<file path="src/rtl/shift_arb_pkg.sv">
// Shared constants and transaction types for the shift-request arbiter.
// Widths default to the FHE datapath operand size.
package shift_arb_pkg;

   localparam int BIT_WIDTH_DEF = 108;
   localparam int SHAMT_W       = 7;
   localparam int ID_W_MAX      = 3;

   typedef struct packed {
      logic [BIT_WIDTH_DEF-1:0] data;
      logic [SHAMT_W-1:0]       shamt;
   } shift_req_t;

   typedef struct packed {
      logic [ID_W_MAX-1:0]      id;
      logic [BIT_WIDTH_DEF-1:0] data;
   } shift_rsp_t;

   // Round-robin successor of a requester index.
   function automatic int rr_next(input int idx, input int n);
      int nxt;
      if (idx + 1 >= n) begin
         nxt = 0;
      end else begin
         nxt = idx + 1;
      end
      return nxt;
   endfunction

endpackage

</file>
<file path="src/rtl/fhe_rshift.sv">
// Combinational logical right shifter; shift amounts at or beyond the
// operand width produce zero.
module fhe_rshift #(
   parameter int W = 108,
   parameter int K = 7
) (
   input  logic [W-1:0] din,
   input  logic [K-1:0] k,
   output logic [W-1:0] dout
);

   // Zero-fill shift with explicit saturation to all-zero.
   always_comb begin
      dout = '0;
      if (int'(k) >= W) begin
         dout = '0;
      end else begin
         dout = din >> k;
      end
   end

endmodule

</file>
<file path="src/rtl/rr_arbiter.sv">
// Combinational round-robin arbiter: first asserted request at or after ptr,
// wrapping modulo N.
module rr_arbiter #(
   parameter int N  = 4,
   parameter int IW = $clog2(N)
) (
   input  logic [N-1:0]  req,
   input  logic [IW-1:0] ptr,
   output logic [N-1:0]  grant,
   output logic [IW-1:0] grant_idx,
   output logic          grant_valid
);

   logic [IW:0] idx_s;

   // Scan requesters starting at ptr; the first hit wins.
   always_comb begin
      grant       = '0;
      grant_idx   = '0;
      grant_valid = 1'b0;
      idx_s       = '0;
      for (int k = 0; k < N; k++) begin
         idx_s = {1'b0, ptr} + (IW+1)'(k);
         if (idx_s >= (IW+1)'(N)) begin
            idx_s = idx_s - (IW+1)'(N);
         end else begin
            idx_s = idx_s;
         end
         if (!grant_valid && req[idx_s[IW-1:0]]) begin
            grant_valid               = 1'b1;
            grant[idx_s[IW-1:0]]      = 1'b1;
            grant_idx                 = idx_s[IW-1:0];
         end else begin
            grant_valid = grant_valid;
         end
      end
   end

endmodule

</file>
<file path="src/rtl/shift_req_arbiter.sv">
// Round-robin arbiter feeding a two-stage issue/result pipeline around one
// shared right-shifter, with full response back-pressure.
module shift_req_arbiter #(
   parameter int NUM_REQ   = 4,
   parameter int BIT_WIDTH = shift_arb_pkg::BIT_WIDTH_DEF,
   parameter int SHAMT_W   = shift_arb_pkg::SHAMT_W,
   parameter int ID_W      = $clog2(NUM_REQ)
) (
   input  logic                         clk,
   input  logic                         rstn,
   input  logic [NUM_REQ-1:0]           req_valid,
   output logic [NUM_REQ-1:0]           req_ready,
   input  logic [NUM_REQ*BIT_WIDTH-1:0] req_data,
   input  logic [NUM_REQ*SHAMT_W-1:0]   req_shamt,
   output logic                         rsp_valid,
   input  logic                         rsp_ready,
   output logic [ID_W-1:0]              rsp_id,
   output logic [BIT_WIDTH-1:0]         rsp_data
);

   import shift_arb_pkg::*;

   logic                 s1_valid_r, s2_valid_r;
   logic [ID_W-1:0]      s1_id_r, s2_id_r, rr_ptr_r;
   logic [BIT_WIDTH-1:0] s1_data_r, s2_data_r;
   logic [SHAMT_W-1:0]   s1_shamt_r;

   logic                 s1_en_s, s2_en_s, fire_s, grant_valid_s;
   logic [NUM_REQ-1:0]   grant_s;
   logic [ID_W-1:0]      grant_idx_s;
   logic [BIT_WIDTH-1:0] sel_data_s, shift_out_s;
   logic [SHAMT_W-1:0]   sel_shamt_s;

   assign s2_en_s = !s2_valid_r || rsp_ready;
   assign s1_en_s = !s1_valid_r || s2_en_s;
   assign fire_s  = grant_valid_s && s1_en_s;

   // Ready is suppressed while reset is held so nothing can be accepted.
   assign req_ready = (rstn && s1_en_s) ? grant_s : {NUM_REQ{1'b0}};

   rr_arbiter #(.N(NUM_REQ), .IW(ID_W)) u_arb (
      .req         (req_valid),
      .ptr         (rr_ptr_r),
      .grant       (grant_s),
      .grant_idx   (grant_idx_s),
      .grant_valid (grant_valid_s)
   );

   // One-hot AND-OR mux of the winner's operand and shift amount.
   always_comb begin
      sel_data_s  = '0;
      sel_shamt_s = '0;
      for (int i = 0; i < NUM_REQ; i++) begin
         sel_data_s  = sel_data_s  | ({BIT_WIDTH{grant_s[i]}} & req_data[i*BIT_WIDTH +: BIT_WIDTH]);
         sel_shamt_s = sel_shamt_s | ({SHAMT_W{grant_s[i]}}   & req_shamt[i*SHAMT_W +: SHAMT_W]);
      end
   end

   fhe_rshift #(.W(BIT_WIDTH), .K(SHAMT_W)) u_shift (
      .din  (s1_data_r),
      .k    (s1_shamt_r),
      .dout (shift_out_s)
   );

   // Issue stage and round-robin pointer.
   always_ff @(posedge clk or negedge rstn) begin
      if (!rstn) begin
         s1_valid_r <= 1'b0;
         s1_id_r    <= '0;
         s1_data_r  <= '0;
         s1_shamt_r <= '0;
         rr_ptr_r   <= '0;
      end else if (s1_en_s) begin
         s1_valid_r <= fire_s;
         if (fire_s) begin
            s1_id_r    <= grant_idx_s;
            s1_data_r  <= sel_data_s;
            s1_shamt_r <= sel_shamt_s;
            rr_ptr_r   <= ID_W'(rr_next(int'(grant_idx_s), NUM_REQ));
         end
      end
   end

   // Result stage; held while the consumer stalls.
   always_ff @(posedge clk or negedge rstn) begin
      if (!rstn) begin
         s2_valid_r <= 1'b0;
         s2_id_r    <= '0;
         s2_data_r  <= '0;
      end else if (s2_en_s) begin
         s2_valid_r <= s1_valid_r;
         if (s1_valid_r) begin
            s2_id_r   <= s1_id_r;
            s2_data_r <= shift_out_s;
         end
      end
   end

   assign rsp_valid = s2_valid_r;
   assign rsp_id    = s2_id_r;
   assign rsp_data  = s2_data_r;

endmodule

</file>
<file path="config.mk">
export PLATFORM = asap7
export DESIGN_NAME = shift_req_arbiter
export DESIGN_NICKNAME = d
export VERILOG_FILES = /design/src/rtl/shift_arb_pkg.sv /design/src/rtl/fhe_rshift.sv /design/src/rtl/rr_arbiter.sv /design/src/rtl/shift_req_arbiter.sv
export SDC_FILE = /design/constraint.sdc
export NUM_CORES = 1
export LEC_CHECK = 0
export ABC_AREA = 1
export BUFFER_PORTS_ARGS = -buffer_cell BUFx4_ASAP7_75t_R
export CELL_PAD_IN_SITES_DETAIL_PLACEMENT = 1
export CELL_PAD_IN_SITES_GLOBAL_PLACEMENT = 1
export CORE_ASPECT_RATIO = 1.4
export CORE_MARGIN = 1.5
export CORE_UTILIZATION = 48
export CORNER = TC
export CTS_BUF_LIST = BUFx4_ASAP7_75t_R BUFx8_ASAP7_75t_R BUFx16f_ASAP7_75t_R
export DETAILED_ROUTE_END_ITERATION = 16
export MAX_ROUTING_LAYER = M5
export PLACE_DENSITY_LB_ADDON = 0.1
export REMOVE_ABC_BUFFERS = 1
export SYNTH_ARGS = -nofsm -noshare
export SYNTH_HDL_FRONTEND = slang
export SYNTH_SLANG_ARGS = --single-unit
</file>
<file path="constraint.sdc">
# times in ps, capacitances in fF
create_clock -name clk -period 1030 [get_ports clk]
set_clock_uncertainty 15 [all_clocks]
set_input_delay 103 -clock clk [delete_from_list [all_inputs] [get_ports clk]]
set_output_delay 103 -clock clk [all_outputs]
set_load 0.5 [all_outputs]
</file>
<file path="asap7_excerpts/config.mk">
# Some lines of asap7/config.mk
# The design's config.mk overrides what is set with ?=.
export DONT_USE_CELLS          = *x1p*_ASAP7* *xp*_ASAP7*
export DONT_USE_CELLS          += SDF* ICG*
export IO_PLACER_H             ?= M4
export IO_PLACER_V             ?= M5
export PLACE_DENSITY ?= 0.60
export MIN_ROUTING_LAYER       ?= M2
export MIN_CLK_ROUTING_LAYER   ?= M4
export MAX_ROUTING_LAYER       ?= M7
</file>
<file path="asap7_excerpts/tech.lef">
# Some lines of asap7/lef/asap7_tech_1x_201209.lef
LAYER M1
  TYPE ROUTING ;
  DIRECTION VERTICAL ;
  PITCH 0.036 ;
  WIDTH 0.018 ;
END M1
LAYER M2
  TYPE ROUTING ;
  DIRECTION HORIZONTAL ;
  WIDTH 0.018 ;
  PITCH 0.045 0.036 ;
END M2
LAYER M3
  TYPE ROUTING ;
  DIRECTION VERTICAL ;
  PITCH 0.036 ;
  WIDTH 0.018 ;
END M3
LAYER M4
  TYPE ROUTING ;
  DIRECTION HORIZONTAL ;
  PITCH 0.048 ;
  WIDTH 0.024 ;
END M4
LAYER M5
  TYPE ROUTING ;
  DIRECTION VERTICAL ;
  PITCH 0.048 ;
  WIDTH 0.024 ;
END M5
LAYER M6
  TYPE ROUTING ;
  DIRECTION HORIZONTAL ;
  PITCH 0.064 ;
  WIDTH 0.032 ;
END M6
LAYER M7
  TYPE ROUTING ;
  DIRECTION VERTICAL ;
  PITCH 0.064 ;
  WIDTH 0.032 ;
  TYPE ROUTING ;
  DIRECTION VERTICAL ;
END M7
# Some lines of asap7/lef/asap7sc7p5t_28_R_1x_220121a.lef
SITE asap7sc7p5t
  CLASS CORE ;
  SIZE 0.054 BY 0.270 ;
END asap7sc7p5t
</file>
<file path="asap7_excerpts/setRC.tcl">
# Some lines of asap7/setRC.tcl
# kohm/um and fF/um, for estimates until the routed wires are extracted.
set_layer_rc -layer M2 -resistance 4.62311E-02 -capacitance 1.84542E-01
set_layer_rc -layer M3 -resistance 3.63251E-02 -capacitance 1.53955E-01
set_layer_rc -layer M4 -resistance 2.03083E-02 -capacitance 1.89434E-01
set_layer_rc -layer M5 -resistance 1.93005E-02 -capacitance 1.71593E-01
set_layer_rc -layer M6 -resistance 1.18619E-02 -capacitance 1.76146E-01
set_layer_rc -layer M7 -resistance 1.25311E-02 -capacitance 1.47030E-01
set_wire_rc -signal -resistance 3.23151E-02 -capacitance 1.73323E-01
set_wire_rc -clock -resistance 5.13971E-02 -capacitance 1.44549E-01
</file>
<file path="asap7_excerpts/cells.lib">
/* Excerpt of the cell library that the flow read, with its values unchanged. It holds, for a
   selection of cell families, the type with the most total area after synthesis (run 1). It also
   covers part of the worst setup path after layout (run 1). Delay tables are given for some arcs of
   that path, cut to the rows and columns near its slews and loads. All files have the units and
   conditions of the first. Everything else is left out. */
/* asap7/lib/NLDM/asap7sc7p5t_AO_RVT_TT_nldm_211120.lib.gz */
library (asap7sc7p5t_AO_RVT_TT_nldm_211120) {
  delay_model : table_lookup;
  capacitive_load_unit (1,ff);
  leakage_power_unit : "1pW";
  time_unit : "1ps";
  voltage_unit : "1V";
  input_threshold_pct_fall : 50;
  input_threshold_pct_rise : 50;
  nom_temperature : 25;
  nom_voltage : 0.7;
  output_threshold_pct_fall : 50;
  output_threshold_pct_rise : 50;
  slew_lower_threshold_pct_fall : 10;
  slew_lower_threshold_pct_rise : 10;
  slew_upper_threshold_pct_fall : 90;
  slew_upper_threshold_pct_rise : 90;
  operating_conditions (PVT_0P7V_25C) {
    process : 1;
    temperature : 25;
    voltage : 0.7;
  }
  lu_table_template (delay_template_7x7_x1) {
    variable_1 : input_net_transition;
    variable_2 : total_output_net_capacitance;
  }
  cell (AOI21x1_ASAP7_75t_R) {
    area : 0.11664;
    leakage_power () {
      value : 126.959;
    }
    pin (Y) {
      direction : output;
      function : "(!A1 * !B) + (!A2 * !B)";
      timing () {
        related_pin : "A1";
        timing_sense : negative_unate;
        timing_type : combinational;
        cell_fall (delay_template_7x7_x1) {
          index_1 ("20, 40, 80");
          index_2 ("2.88, 5.76");
          values ( \
            "19.2206, 27.3657", \
            "25.0564, 34.2292", \
            "32.6864, 45.0458" \
          );
        }
      }
    }
    pin (A1) {
      direction : input;
      capacitance : 1.11252;
    }
    pin (A2) {
      direction : input;
      capacitance : 0.963289;
    }
    pin (B) {
      direction : input;
      capacitance : 1.13437;
    }
  }
}
/* asap7/lib/NLDM/asap7sc7p5t_INVBUF_RVT_TT_nldm_220122.lib.gz */
library (asap7sc7p5t_INVBUF_RVT_TT_nldm_211120) {
  lu_table_template (delay_template_7x7_x1) {
    variable_1 : input_net_transition;
    variable_2 : total_output_net_capacitance;
  }
  cell (BUFx3_ASAP7_75t_R) {
    area : 0.08748;
    pin (Y) {
      direction : output;
      function : "A";
      timing () {
        related_pin : "A";
        timing_sense : positive_unate;
        timing_type : combinational;
        cell_rise (delay_template_7x7_x1) {
          index_1 ("80, 160, 320");
          index_2 ("46.08, 92.16");
          values ( \
            "93.3083, 154.336", \
            "103.187, 164.469", \
            "115.86, 176.886" \
          );
        }
      }
    }
    pin (A) {
      direction : input;
      capacitance : 0.62959;
    }
  }
  cell (INVx1_ASAP7_75t_R) {
    area : 0.04374;
    pin (Y) {
      direction : output;
      function : "!A";
      timing () {
        related_pin : "A";
        timing_sense : negative_unate;
        timing_type : combinational;
        cell_rise (delay_template_7x7_x1) {
          index_1 ("40, 80");
          index_2 ("0.72, 1.44, 2.88");
          values ( \
            "15.6899, 20.6986, 28.2361", \
            "21.0838, 28.1233, 38.7407" \
          );
        }
      }
    }
    pin (A) {
      direction : input;
      capacitance : 0.619928;
    }
  }
  cell (INVx4_ASAP7_75t_R) {
    area : 0.08748;
    pin (Y) {
      direction : output;
      function : "!A";
      timing () {
        related_pin : "A";
        timing_sense : negative_unate;
        timing_type : combinational;
        cell_rise (delay_template_7x7_x1) {
          index_1 ("80, 160, 320");
          index_2 ("5.76, 11.52");
          values ( \
            "27.3178, 38.2356", \
            "37.1948, 52.3909", \
            "50.6586, 71.3231" \
          );
        }
      }
    }
    pin (A) {
      direction : input;
      capacitance : 2.33645;
    }
  }
}
/* asap7/lib/NLDM/asap7sc7p5t_OA_RVT_TT_nldm_211120.lib.gz */
library (asap7sc7p5t_OA_RVT_TT_nldm_211120) {
  lu_table_template (delay_template_7x7_x1) {
    variable_1 : input_net_transition;
    variable_2 : total_output_net_capacitance;
  }
  cell (OAI21x1_ASAP7_75t_R) {
    area : 0.11664;
    leakage_power () {
      value : 140.085;
    }
    pin (Y) {
      direction : output;
      function : "(!A1 * !A2) + (!B)";
      timing () {
        related_pin : "A2";
        timing_sense : negative_unate;
        timing_type : combinational;
        cell_rise (delay_template_7x7_x1) {
          index_1 ("20, 40, 80");
          index_2 ("1.44, 2.88, 5.76, 11.52");
          values ( \
            "17.2087, 22.8561, 34.0502, 56.3046", \
            "21.4119, 27.9083, 39.3948, 61.8334", \
            "27.3503, 35.5232, 49.1045, 72.5953" \
          );
        }
      }
    }
    pin (A1) {
      direction : input;
      capacitance : 1.1124;
    }
    pin (A2) {
      direction : input;
      capacitance : 0.952497;
    }
    pin (B) {
      direction : input;
      capacitance : 1.25069;
    }
  }
}
/* asap7/lib/NLDM/asap7sc7p5t_SEQ_RVT_TT_nldm_220123.lib */
library (asap7sc7p5t_SEQ_RVT_TT_nldm_220123) {
  lu_table_template (delay_template_7x7) {
    variable_1 : input_net_transition;
    variable_2 : total_output_net_capacitance;
  }
  cell (DFFASRHQNx1_ASAP7_75t_R) {
    area : 0.37908;
    leakage_power () {
      value : 288.555;
    }
    pin (QN) {
      direction : output;
      function : "IQN";
      timing () {
        related_pin : "CLK";
        timing_sense : non_unate;
        timing_type : rising_edge;
        cell_fall (delay_template_7x7) {
          index_1 ("10, 20, 40");
          index_2 ("5.76, 11.52, 23.04, 46.08");
          values ( \
            "82.3745, 103.994, 142.767, 217.848", \
            "85.7377, 107.359, 146.133, 221.215", \
            "91.4094, 113.046, 151.79, 226.828" \
          );
        }
      }
    }
    pin (CLK) {
      direction : input;
      capacitance : 0.462899;
    }
    pin (D) {
      direction : input;
      capacitance : 0.561679;
    }
    pin (RESETN) {
      direction : input;
      capacitance : 0.73979;
    }
    pin (SETN) {
      direction : input;
      capacitance : 1.07945;
    }
    ff (IQN,IQNN) {
      clear : "!SETN";
      clocked_on : "CLK";
      next_state : "!D";
      preset : "!RESETN";
    }
  }
}
/* asap7/lib/NLDM/asap7sc7p5t_SIMPLE_RVT_TT_nldm_211120.lib.gz */
library (asap7sc7p5t_SIMPLE_RVT_TT_nldm_211120) {
  lu_table_template (delay_template_7x7_x1) {
    variable_1 : input_net_transition;
    variable_2 : total_output_net_capacitance;
  }
  cell (NOR2x1_ASAP7_75t_R) {
    area : 0.08748;
    pin (Y) {
      direction : output;
      function : "(!A * !B)";
      timing () {
        related_pin : "B";
        timing_sense : negative_unate;
        timing_type : combinational;
        cell_fall (delay_template_7x7_x1) {
          index_1 ("40, 80, 160, 320");
          index_2 ("0.72, 1.44, 2.88");
          values ( \
            "15.2783, 19.5744, 26.2043", \
            "20.1884, 25.9605, 35.1044", \
            "26.9752, 34.8514, 47.2917", \
            "36.3657, 47.0843, 63.6853" \
          );
        }
      }
    }
    pin (A) {
      direction : input;
      capacitance : 1.00136;
    }
    pin (B) {
      direction : input;
      capacitance : 1.01718;
    }
  }
}
</file>
Use of the excerpt's cells after synthesis (run 1).
Instances and area: OAI21x1 (count 870, total area 101.477 um^2); DFFASRHQNx1 (count 231, total area 87.567 um^2); AOI21x1 (count 522, total area 60.886 um^2); NOR2x1 (count 375, total area 32.805 um^2); INVx1 (count 282, total area 12.335 um^2); BUFx3 (count 37, total area 3.237 um^2); INVx4 (count 1, total area 0.087 um^2); types not in the excerpt (27) (count 1093, total area 101.739 um^2); all cells (count 3411, total area 400.134 um^2).

Slew, load and delay along the final worst setup path (run 1). Loads are pin plus wire capacitance. Wire resistance can move a delay away from a plain table lookup.

Path type: reg2reg. Launch clock arrival: 89.6 ps.

Arc by arc: DFFASRHQNx1 (pins CLK -> QN, edge in and out rise -> fall, wire delay to the input 0.0 ps, input slew 23.0 ps, load capacitance 16.98 fF, cell delay 124.0 ps); INVx4 (pins A -> Y, edge in and out fall -> rise, wire delay to the input 5.2 ps, input slew 137.9 ps, load capacitance 9.73 fF, cell delay 43.4 ps); NOR2x1 (pins B -> Y, edge in and out rise -> fall, wire delay to the input 1.3 ps, input slew 57.0 ps, load capacitance 2.25 fF, cell delay 26.5 ps); OAI21x1 (pins A2 -> Y, edge in and out fall -> rise, wire delay to the input 0.2 ps, input slew 29.1 ps, load capacitance 3.46 fF, cell delay 27.3 ps); AOI21x1 (pins A1 -> Y, edge in and out rise -> fall, wire delay to the input 0.3 ps, input slew 44.8 ps, load capacitance 4.56 fF, cell delay 31.3 ps); INVx1 (pins A -> Y, edge in and out fall -> rise, wire delay to the input 0.2 ps, input slew 40.6 ps, load capacitance 1.14 fF, cell delay 18.7 ps); OA21x2 (pins A1 -> Y, edge in and out rise -> rise, wire delay to the input 0.0 ps, input slew 20.9 ps, load capacitance 3.37 fF, cell delay 30.6 ps); BUFx10 (pins A -> Y, edge in and out rise -> rise, wire delay to the input 0.4 ps, input slew 21.4 ps, load capacitance 122.33 fF, cell delay 39.5 ps); BUFx3 (pins A -> Y, edge in and out rise -> rise, wire delay to the input 108.6 ps, input slew 348.1 ps, load capacitance 58.40 fF, cell delay 104.5 ps); NOR2x1 (pins B -> Y, edge in and out rise -> fall, wire delay to the input 57.5 ps, input slew 259.7 ps, load capacitance 1.18 fF, cell delay 39.0 ps); AOI21x1 (pins B -> Y, edge in and out fall -> rise, wire delay to the input 0.1 ps, input slew 46.4 ps, load capacitance 0.66 fF, cell delay 19.7 ps).

Arrival time: 768.1 ps. Required time: 1077.8 ps. Slack: 309.7 ps.

==> results of run 1 <==
## sequential cells by signal, summed over array words and instances, names as in the netlist
register and count:
rsp_valid 1, s1_valid_r 1, s1_shamt_r 7, s1_id_r 2, s1_data_r 108, rsp_data 108, rsp_id 2, rr_ptr_r 2
## worst register-to-register path, stage by stage (launching register included)
cell	delay, ps
DFFASRHQNx1	124
INVx4	49
NOR2x1	28
OAI21x1	28
AOI21x1	32
INVx1	19
OA21x2	31
BUFx10	40
BUFx3	213
NOR2x1	97
AOI21x1	20
## synthesized netlist by cell type (4+ instances only)
cell type,count
OAI21x1,870
AOI21x1,522
NAND2x1,431
NOR2x1,375
INVx1,282
DFFASRHQNx1,231
BUFx2,208
AND2x2,100
AND3x1,66
AO21x1,49
OR3x1,40
BUFx3,37
NAND3x1,35
AO22x1,25
OAI22x1,24
BUFx5,21
OA21x2,21
BUFx4,14
AOI211x1,8
NOR3x1,8
AO32x1,7
AOI22x1,7
BUFx4f,5
OA211x2,5
BUFx6f,4
OR2x2,4
## metrics by stage
stage,utilization (%),area (um^2),hold slack (ps),instances
global route,56.3,466,1.66,4259
floorplan,-,387,40.8,3352
global placement,55.5,460,42.4,4232
finish,56.3,466,6.50,4259
CTS,56.2,465,1.33,4257
detailed placement,55.5,460,42.9,4232
## how the worst min path moves through the flow
stage	endpoint	slack (ps)	start	cells past startpoint
finish	s1_data_r[101]	7	rstn	2
CTS	s1_data_r[101]	1	rstn	2
global placement	rsp_data[65]	42	rsp_data[65]	1
detailed placement	rsp_data[65]	43	rsp_data[65]	1
global route	s1_data_r[101]	2	rstn	2
floorplan	rsp_data[60]	41	rsp_data[60]	1
## kinds of logic after synthesis
group / share of synthesized area (%)
xor gates and xnor gates: 0.0802
buffers and inverters: 8.98
AOI/OAI and AO/OA: 44.9
DFF: 21.9
and+or+nand+nor: 24.2
other: 0.0109
## layout make-up
| class | instances | area (um^2) | area share (%) |
|---|---|---|---|
| clock inverter | 4 | 0.350 | 0.0751 |
| multi-input combinational | 2606 | 277 | 59.3 |
| tie | 231 | 10.1 | 2.17 |
| clock buffer | 20 | 5.10 | 1.09 |
| inverter | 284 | 12.8 | 2.74 |
| tap | 252 | 7.35 | 1.58 |
| sequential | 231 | 87.6 | 18.8 |
| timing repair buffer | 631 | 66.4 | 14.2 |
## per-layer routing
| layer | routed length [um] | vias to the layer above | GRT usage [%] |
|---|---|---|---|
| M1 | - | 12382 | - |
| M2 | 4370 | 18507 | 31.7 |
| M3 | 6260 | 1933 | 30.2 |
| M4 | 1350 | 368 | 4.76 |
| M5 | 591 | 0 | 4.09 |
| M6 | 0 | 0 | - |
| M7 | 0 | - | - |
==> impl_metrics.ini, run 1 <==
[setup_path]
arrival_ps = 768
reg2reg_depth = 10
path_cells = INVx4, NOR2x1, OAI21x1, AOI21x1, INVx1, OA21x2, BUFx10, BUFx3, NOR2x1, AOI21x1
path_delay_family = buffers and inverters
r2r_setup_slack_ps = 310
required_ps = 1078
crit_buf_inv = 4
startpoint = rr_ptr_r[0]
crit_path_start_kind = flip-flop
r2r_end = s1_data_r[102]
r2r_start = rr_ptr_r[0]
path_depth = 10
crit_end = s1_data_r[102]
criticalPathCategory = reg -> reg
cp_max_fo = 91
endpoint_kind = flip-flop
cpMaxStageDelayCell = DFFASRHQNx1
crit_path_max_incr_delay_ps = 124

[clocking]
clockBufferDepth = 3
cts_made_buffers = 14
path_clk_slew_ps = 23
insertion_delay_ps = 90
postCtsSetupRepairBufs = 0
cts.sinks = 231
ctsHoldBuffers = 1
cts_tree = built
cts_resized = 0
htree_levels = 1
cts_root_buf = BUFx8

[global_routing]
grt_max_degree = 118
track_usage_pct = 18.9
overflow = 0
grt_pass1_vias = 31157
grt_pass1_wl_um = 18700

[synthesis]
syn_avg_cell_area_um2 = 0.117
synthTopCellsByArea = OAI21x1 (25%), DFFASRHQNx1 (22%), AOI21x1 (15%), NAND2x1 (9.4%), NOR2x1 (8.2%)
ys_ff_latch = 231
synth_ff_type = DFFASRHQNx1
ys_types = 34
yosysWarnings = 1
ys_async_sr_fraction_pct = 100
synth_top_cell_by_area = OAI21x1
synth_top_area_share_pct = 25.4
netlist_area_um2 = 400
synthCells = 3411
seq_area_frac_synth_pct = 21.9

[detailed_routing]
drt_iter0_markers = 577
first_pass_iters = 4
vias_per_cell = 7.79
route.detailed.drc = 0
detail-route-antenna-nets = 0
wl_um = 12600
via_count = 33190
wl_per_cell_um = 2.95

[layout]
diodes = 0
final_cell_mix = OAI21x1 (870), BUFx4 (582), AOI21x1 (522)
layout.nets = 4466
final_common_cell = OAI21x1
drive_gt1_share_pct = 20.1
fillers = 6430
area_delta_synth_final_pct = 16.5

[status]
failed_checks = max-slew violations
status = complete, but fails checks

[floorplan]
initial_utilization_pct = 48.3
core_area_um2 = 829
die_y_um = 37.2
dieArea_um2 = 1020
die_x_um = 27.4
rows = 126
boundaryPins = 582

[timing]
slew_viol_final = 99
grt_setup_unrepaired = no
finalCritPeriodShare_pct = 69.9
finalSetupTns_ps = 0
hold_violations = 0
period_needed_ps = 720
setup_ws_ps = 310
max_freq_mhz = 1390
tightest_slew_ps = 358
setup_viol = 0
max_slew_margin_pct = -11.9

[place]
place.gp.congestion = 0.686
hpwl_um = 9890
dp_slack_ps = 375
portBuffers = 581

[run]
maxCapViolations = 0

[min_path]
hold_class = in -> async
Power of run 1 is left out: the tool's default activity adds up to more than one toggle a clock period on the data nets, which glitch-free logic cannot reach.
==> inputs of run 2 (changes only) <==
--- a/config.mk
+++ b/config.mk
@@ -11,7 +11,7 @@
 export CELL_PAD_IN_SITES_GLOBAL_PLACEMENT = 1
 export CORE_ASPECT_RATIO = 1.4
 export CORE_MARGIN = 1.5
-export CORE_UTILIZATION = 48
+export CORE_UTILIZATION = 45
 export CORNER = TC
 export CTS_BUF_LIST = BUFx4_ASAP7_75t_R BUFx8_ASAP7_75t_R BUFx16f_ASAP7_75t_R
 export DETAILED_ROUTE_END_ITERATION = 16
==> constraint.sdc (replaced) <==
# times in ps, capacitances in fF
create_clock -name clk -period 680 [get_ports clk]
set_clock_uncertainty 15 [all_clocks]
set_input_delay 68 -clock clk [delete_from_list [all_inputs] [get_ports clk]]
set_output_delay 68 -clock clk [all_outputs]
set_load 0.5 [all_outputs]
==> impl_metrics.ini, run 2 (same netlist as run 1, synthesis figures left out) <==
[status]
status = complete, but fails checks
failed_checks = max-slew violations

[detailed_routing]
drt_iter0_markers = 490
via_count = 34461
vias_per_cell = 7.54
route.detailed.drc = 0
first_pass_iters = 4
wl_um = 13100
detail-route-antenna-nets = 0
wl_per_cell_um = 2.87

[timing]
period_needed_ps = 631
max_freq_mhz = 1590
hold_violations = 0
holdWs_ps = 5.30
max_slew_margin_pct = -4.24
slew_viol_final = 14
setup_viol = 0
setup_ws_ps = 49.2
grt_setup_unrepaired = no
finalCritPeriodShare_pct = 92.8
tightest_slew_ps = 334

[floorplan]
die_x_um = 28.2
boundaryPins = 582
initial_utilization_pct = 45.3
core_area_um2 = 883
dieArea_um2 = 1080
rows = 130
die_y_um = 38.3

[setup_path]
crit_path_start_kind = flip-flop
reg2reg_depth = 14
required_ps = 597
crit_path_max_incr_delay_ps = 125
criticalPathCategory = reg -> out
cp_max_fo = 16
cpMaxStageDelayCell = DFFASRHQNx1
endpoint_kind = primary output
crit_buf_inv = 4
r2r_setup_slack_ps = 85
r2r_start = rr_ptr_r[0]
path_delay_family = simple AND/OR/NAND/NOR gates
r2r_end = s1_data_r[89]
arrival_ps = 548
path_cells = INVx4, NOR2x1, NOR2x1, NAND2x1, NAND2x2, INVx2, NAND3x1, NAND2x2, BUFx3, OA211x2, BUFx4

[place]
hpwl_um = 10300
dp_slack_ps = 100
portBuffers = 581
place.gp.congestion = 0.696
place_inst = 4336

[global_routing]
grt_max_degree = 116
track_usage_pct = 18.7
grt_pass1_wl_um = 19500
overflow = 0
grt_pass1_vias = 32626

[clocking]
cts_made_buffers = 15
cts_resized = 0
htree_levels = 1
cts_root_buf = BUFx8
cts.sinks = 231
clockBufferDepth = 3
ctsHoldBuffers = 207
insertion_delay_ps = 89
postCtsSetupRepairBufs = 0
path_clk_slew_ps = 20
cts_tree = built

[layout]
final_common_cell = OAI21x1
final_cell_mix = OAI21x1 (870), BUFx4 (581), AOI21x1 (522)
fin_cells = 4571
layout.nets = 4705
diodes = 0
area_delta_synth_final_pct = 21.8
drive_gt1_share_pct = 24.5

[pwr]
p_per_area_nw_per_um2 = 13200
p_leak_nw = 363
total_power_mw = 6.41
vdd_drop_max_mv = 5.67

[min_path]
hold_class = in -> reg
hold_start = req_data[319]
min_to = s1_data_r[103]
hold_depth = 5

[run]
maxCapViolations = 0
-- run 2: changes by cell type in the layout (fill, tap and decap cells not counted), moves of 2 or more --
| cell | previous run | this run |
|---|---|---|
| BUFx3 | 25 | 51 |
| BUFx2 | 1 | 207 |
| BUFx8 | 6 | 8 |
| BUFx6f | 11 | 14 |
| BUFx24 | 2 | 4 |
-- run 2: metrics by stage --
| stage | util [%] | setup TNS [ps] | instance area [um^2] |
|---|---|---|---|
| after detailed placement | 52.6 | 0 | 465 |
| after floorplan | - | -183975 | 387 |
| after global placement | 52.6 | 0 | 465 |
| final | 55.2 | 0 | 487 |
| after CTS | 55.0 | 0 | 485 |
| after global routing | 55.2 | 0 | 487 |
-- run 2: power breakdown --
| group | internal (mW) | switching, mW | leakage (nW) |
|---|---|---|---|
| registers | 0.676 | 0.195 | 39.4 |
| clock network | 0.161 | 0.152 | 8.29 |
| logic | 1.87 | 3.36 | 315 |
| total | 2.70 | 3.71 | 363 |
-- run 2: metal layers --
| layer | wire [um] | vias to the layer above | global-route usage, % | part of all wire, % |
|---|---|---|---|---|
| M6 | 0 | 0 | - | 0 |
| M4 | 1110 | 390 | 3.41 | 8.4 |
| M5 | 583 | 0 | 3.93 | 4.4 |
| M3 | 6740 | 1722 | 30.7 | 51 |
| M7 | 0 | - | - | 0 |
| M2 | 4680 | 19490 | 31.5 | 36 |
| M1 | - | 12859 | - | - |
-- run 2: tightest hold or removal path: cells and delay by family --
kind	cells	cell delay [ps]
simple gates	2	17
buf+inv	1	22
compound gates	2	17
-- run 2: how the worst max path moves through the flow --
stage,start,endpoint,slack (ps),cells after the start
after floorplan,s1_shamt_r[2],rsp_data[34],-1246,8
after global placement,rr_ptr_r[0],s1_data_r[83],110,13
after detailed placement,rr_ptr_r[0],s1_data_r[83],100,13
after CTS,rr_ptr_r[0],req_ready[1],36,11
after global routing,rr_ptr_r[0],req_ready[1],24,11
final,rr_ptr_r[0],req_ready[1],49,11
-- run 2: area by class of cell --
class	count	area [um^2]
repair buffers	869	85.2
inverters	284	12.8
tie cells	231	10.1
well taps	326	9.51
clock inverters	4	0.321
fillers	6806	396
flip-flops and latches	231	87.6
multi-input cells	2606	277
clock buffers	20	5.18
No activity file was read; power rests on OpenSTA's default activity.
==> inputs of run 3 (changes only) <==
==> constraint.sdc (replaced) <==
# times in ps, capacitances in fF
create_clock -name clk -period 698 [get_ports clk]
set_clock_uncertainty 15 [all_clocks]
set_input_delay 69.8 -clock clk [delete_from_list [all_inputs] [get_ports clk]]
set_output_delay 69.8 -clock clk [all_outputs]
set_load 0.5 [all_outputs]
==> impl_metrics.ini, run 3 (same netlist as run 1, synthesis figures left out) <==
[timing]
finalSetupTns_ps = 0
finalCritPeriodShare_pct = 88.7
holdWs_ps = 5.66
slew_viol_final = 0
hold_violations = 0
max_slew_margin_pct = 4.84
tightest_slew_ps = 305
setup_viol = 0
grt_setup_unrepaired = no
max_freq_mhz = 1620
period_needed_ps = 619

[place]
hpwl_um = 10400
portBuffers = 581
place.gp.congestion = 0.692

[layout]
final_cell_mix = OAI21x1 (870), BUFx4 (581), AOI21x1 (522)
diodes = 0
layout.nets = 4621
drive_gt1_share_pct = 23.0
final_common_cell = OAI21x1
area_delta_synth_final_pct = 20.4

[clocking]
cts.sinks = 231
cts_made_buffers = 15
insertion_delay_ps = 88
cts_root_buf = BUFx8
cts_tree = built
path_clk_slew_ps = 21
ctsHoldBuffers = 119
cts_resized = 0
clockBufferDepth = 3
postCtsSetupRepairBufs = 0
htree_levels = 1

[detailed_routing]
first_pass_iters = 5
wl_um = 13200
route.detailed.drc = 0
drt_iter0_markers = 511
vias_per_cell = 7.59
wl_per_cell_um = 2.95
via_count = 34041
detail-route-antenna-nets = 0

[setup_path]
arrival_ps = 668
crit_path_start_kind = flip-flop
criticalPathCategory = reg -> reg
cp_max_fo = 50
required_ps = 747
endpoint_kind = flip-flop

[floorplan]
core_area_um2 = 883
dieArea_um2 = 1080
die_y_um = 38.3
boundaryPins = 582
initial_utilization_pct = 45.3
rows = 130
die_x_um = 28.2

[min_path]
hold_class = in -> reg

[global_routing]
top_usage_layer = M2
m4_usage_pct = 3.32
grt_pass1_vias = 32042
grt_max_degree = 114
track_usage_pct = 18.8
grt_pass1_wl_um = 19600
overflow = 0
gr-usage-m2_pct = 32.1
grtUsagem3_pct = 30.8

[run]
maxCapViolations = 0

[pwr]
p_leak_nw = 358
power.switching_mw = 3.60
sw_frac_of_total_pct = 58.2
p_per_area_nw_per_um2 = 12800
power_frac_comb_pct = 81.5
total_power_mw = 6.18
vdd_drop_max_mv = 5.26
internal-power_mw = 2.58
clock_power_share_pct = 4.7
p_seq_share_pct = 13.8

[status]
status = completed
==> run 3: cell types whose count changed in the layout (fill, tap and decap cells not counted), moves of 3 or more <==
cell	delta
BUFx2	-88
BUFx3	-4
BUFx6f	+8
BUFx8	-3
==> run 3: per-layer routing <==
metal  part of all wire [%]  vias to the layer above  wire, um
M2                       36                    19241      4780
M1                        -                    12690         -
M7                        0                        -         0
M6                        0                        0         0
M5                      4.5                        0       595
M4                      8.3                      362      1100
M3                       51                     1748      6760
==> run 3: power by group through the flow <==
stage          sequential, mW  clock [mW]  combinational [mW]
6_report                0.852       0.292                5.04
5_1_grt                 0.862       0.306                5.26
4_1_cts                 0.852       0.295                5.00
3_5_place_dp            0.860           0                4.98
3_3_place_gp            0.858           0                4.95
2_1_floorplan            1.04           0                4.79
==> run 3: worst paths after layout <==
check,to,from,depth (start not counted),slack (ps)
max,s1_data_r[83],rr_ptr_r[0],11,79
min,s1_data_r[67],req_data[391],4,6
max reg2reg,s1_data_r[83],rr_ptr_r[0],11,79
min reg2reg,rsp_data[65],rsp_data[65],1,43
max in group asynchronous,rsp_data[97],rstn,3,557
min in group asynchronous,rsp_data[77],rstn,3,25
==> run 3: worst max-delay path, cell delays in order (launching register included) <==
cell         delay, ps
DFFASRHQNx1        127
INVx4               41
NOR2x1              27
OAI21x1             23
AOI21x1             32
INVx1               21
OA21x2              36
BUFx10              32
BUFx24              71
OAI21x1             28
NOR2x1              17
AOI21x1             14
==> run 3: cell type report <==
type | instances | area, um^2
multi-input combinational | 2606 | 277
fill | 6656 | 402
tap | 326 | 9.51
tie | 231 | 10.1
clock inverter | 6 | 0.437
timing repair buffer | 785 | 80.0
clock buffer | 17 | 4.65
sequential | 231 | 87.6
inverter | 284 | 12.8
==> run 3: per-stage QoR <==
| step | instances | utilization [%] | worst slack (ps) | area (um^2) |
|---|---|---|---|---|
| detailed placement | 4338 | 52.7 | 121 | 465 |
| floorplan | 3352 | - | -1228 | 387 |
| global placement | 4338 | 52.7 | 131 | 465 |
| finish | 4486 | 54.5 | 79.0 | 482 |
| global route | 4486 | 54.5 | 79.0 | 482 |
| CTS | 4480 | 54.2 | 93.2 | 479 |
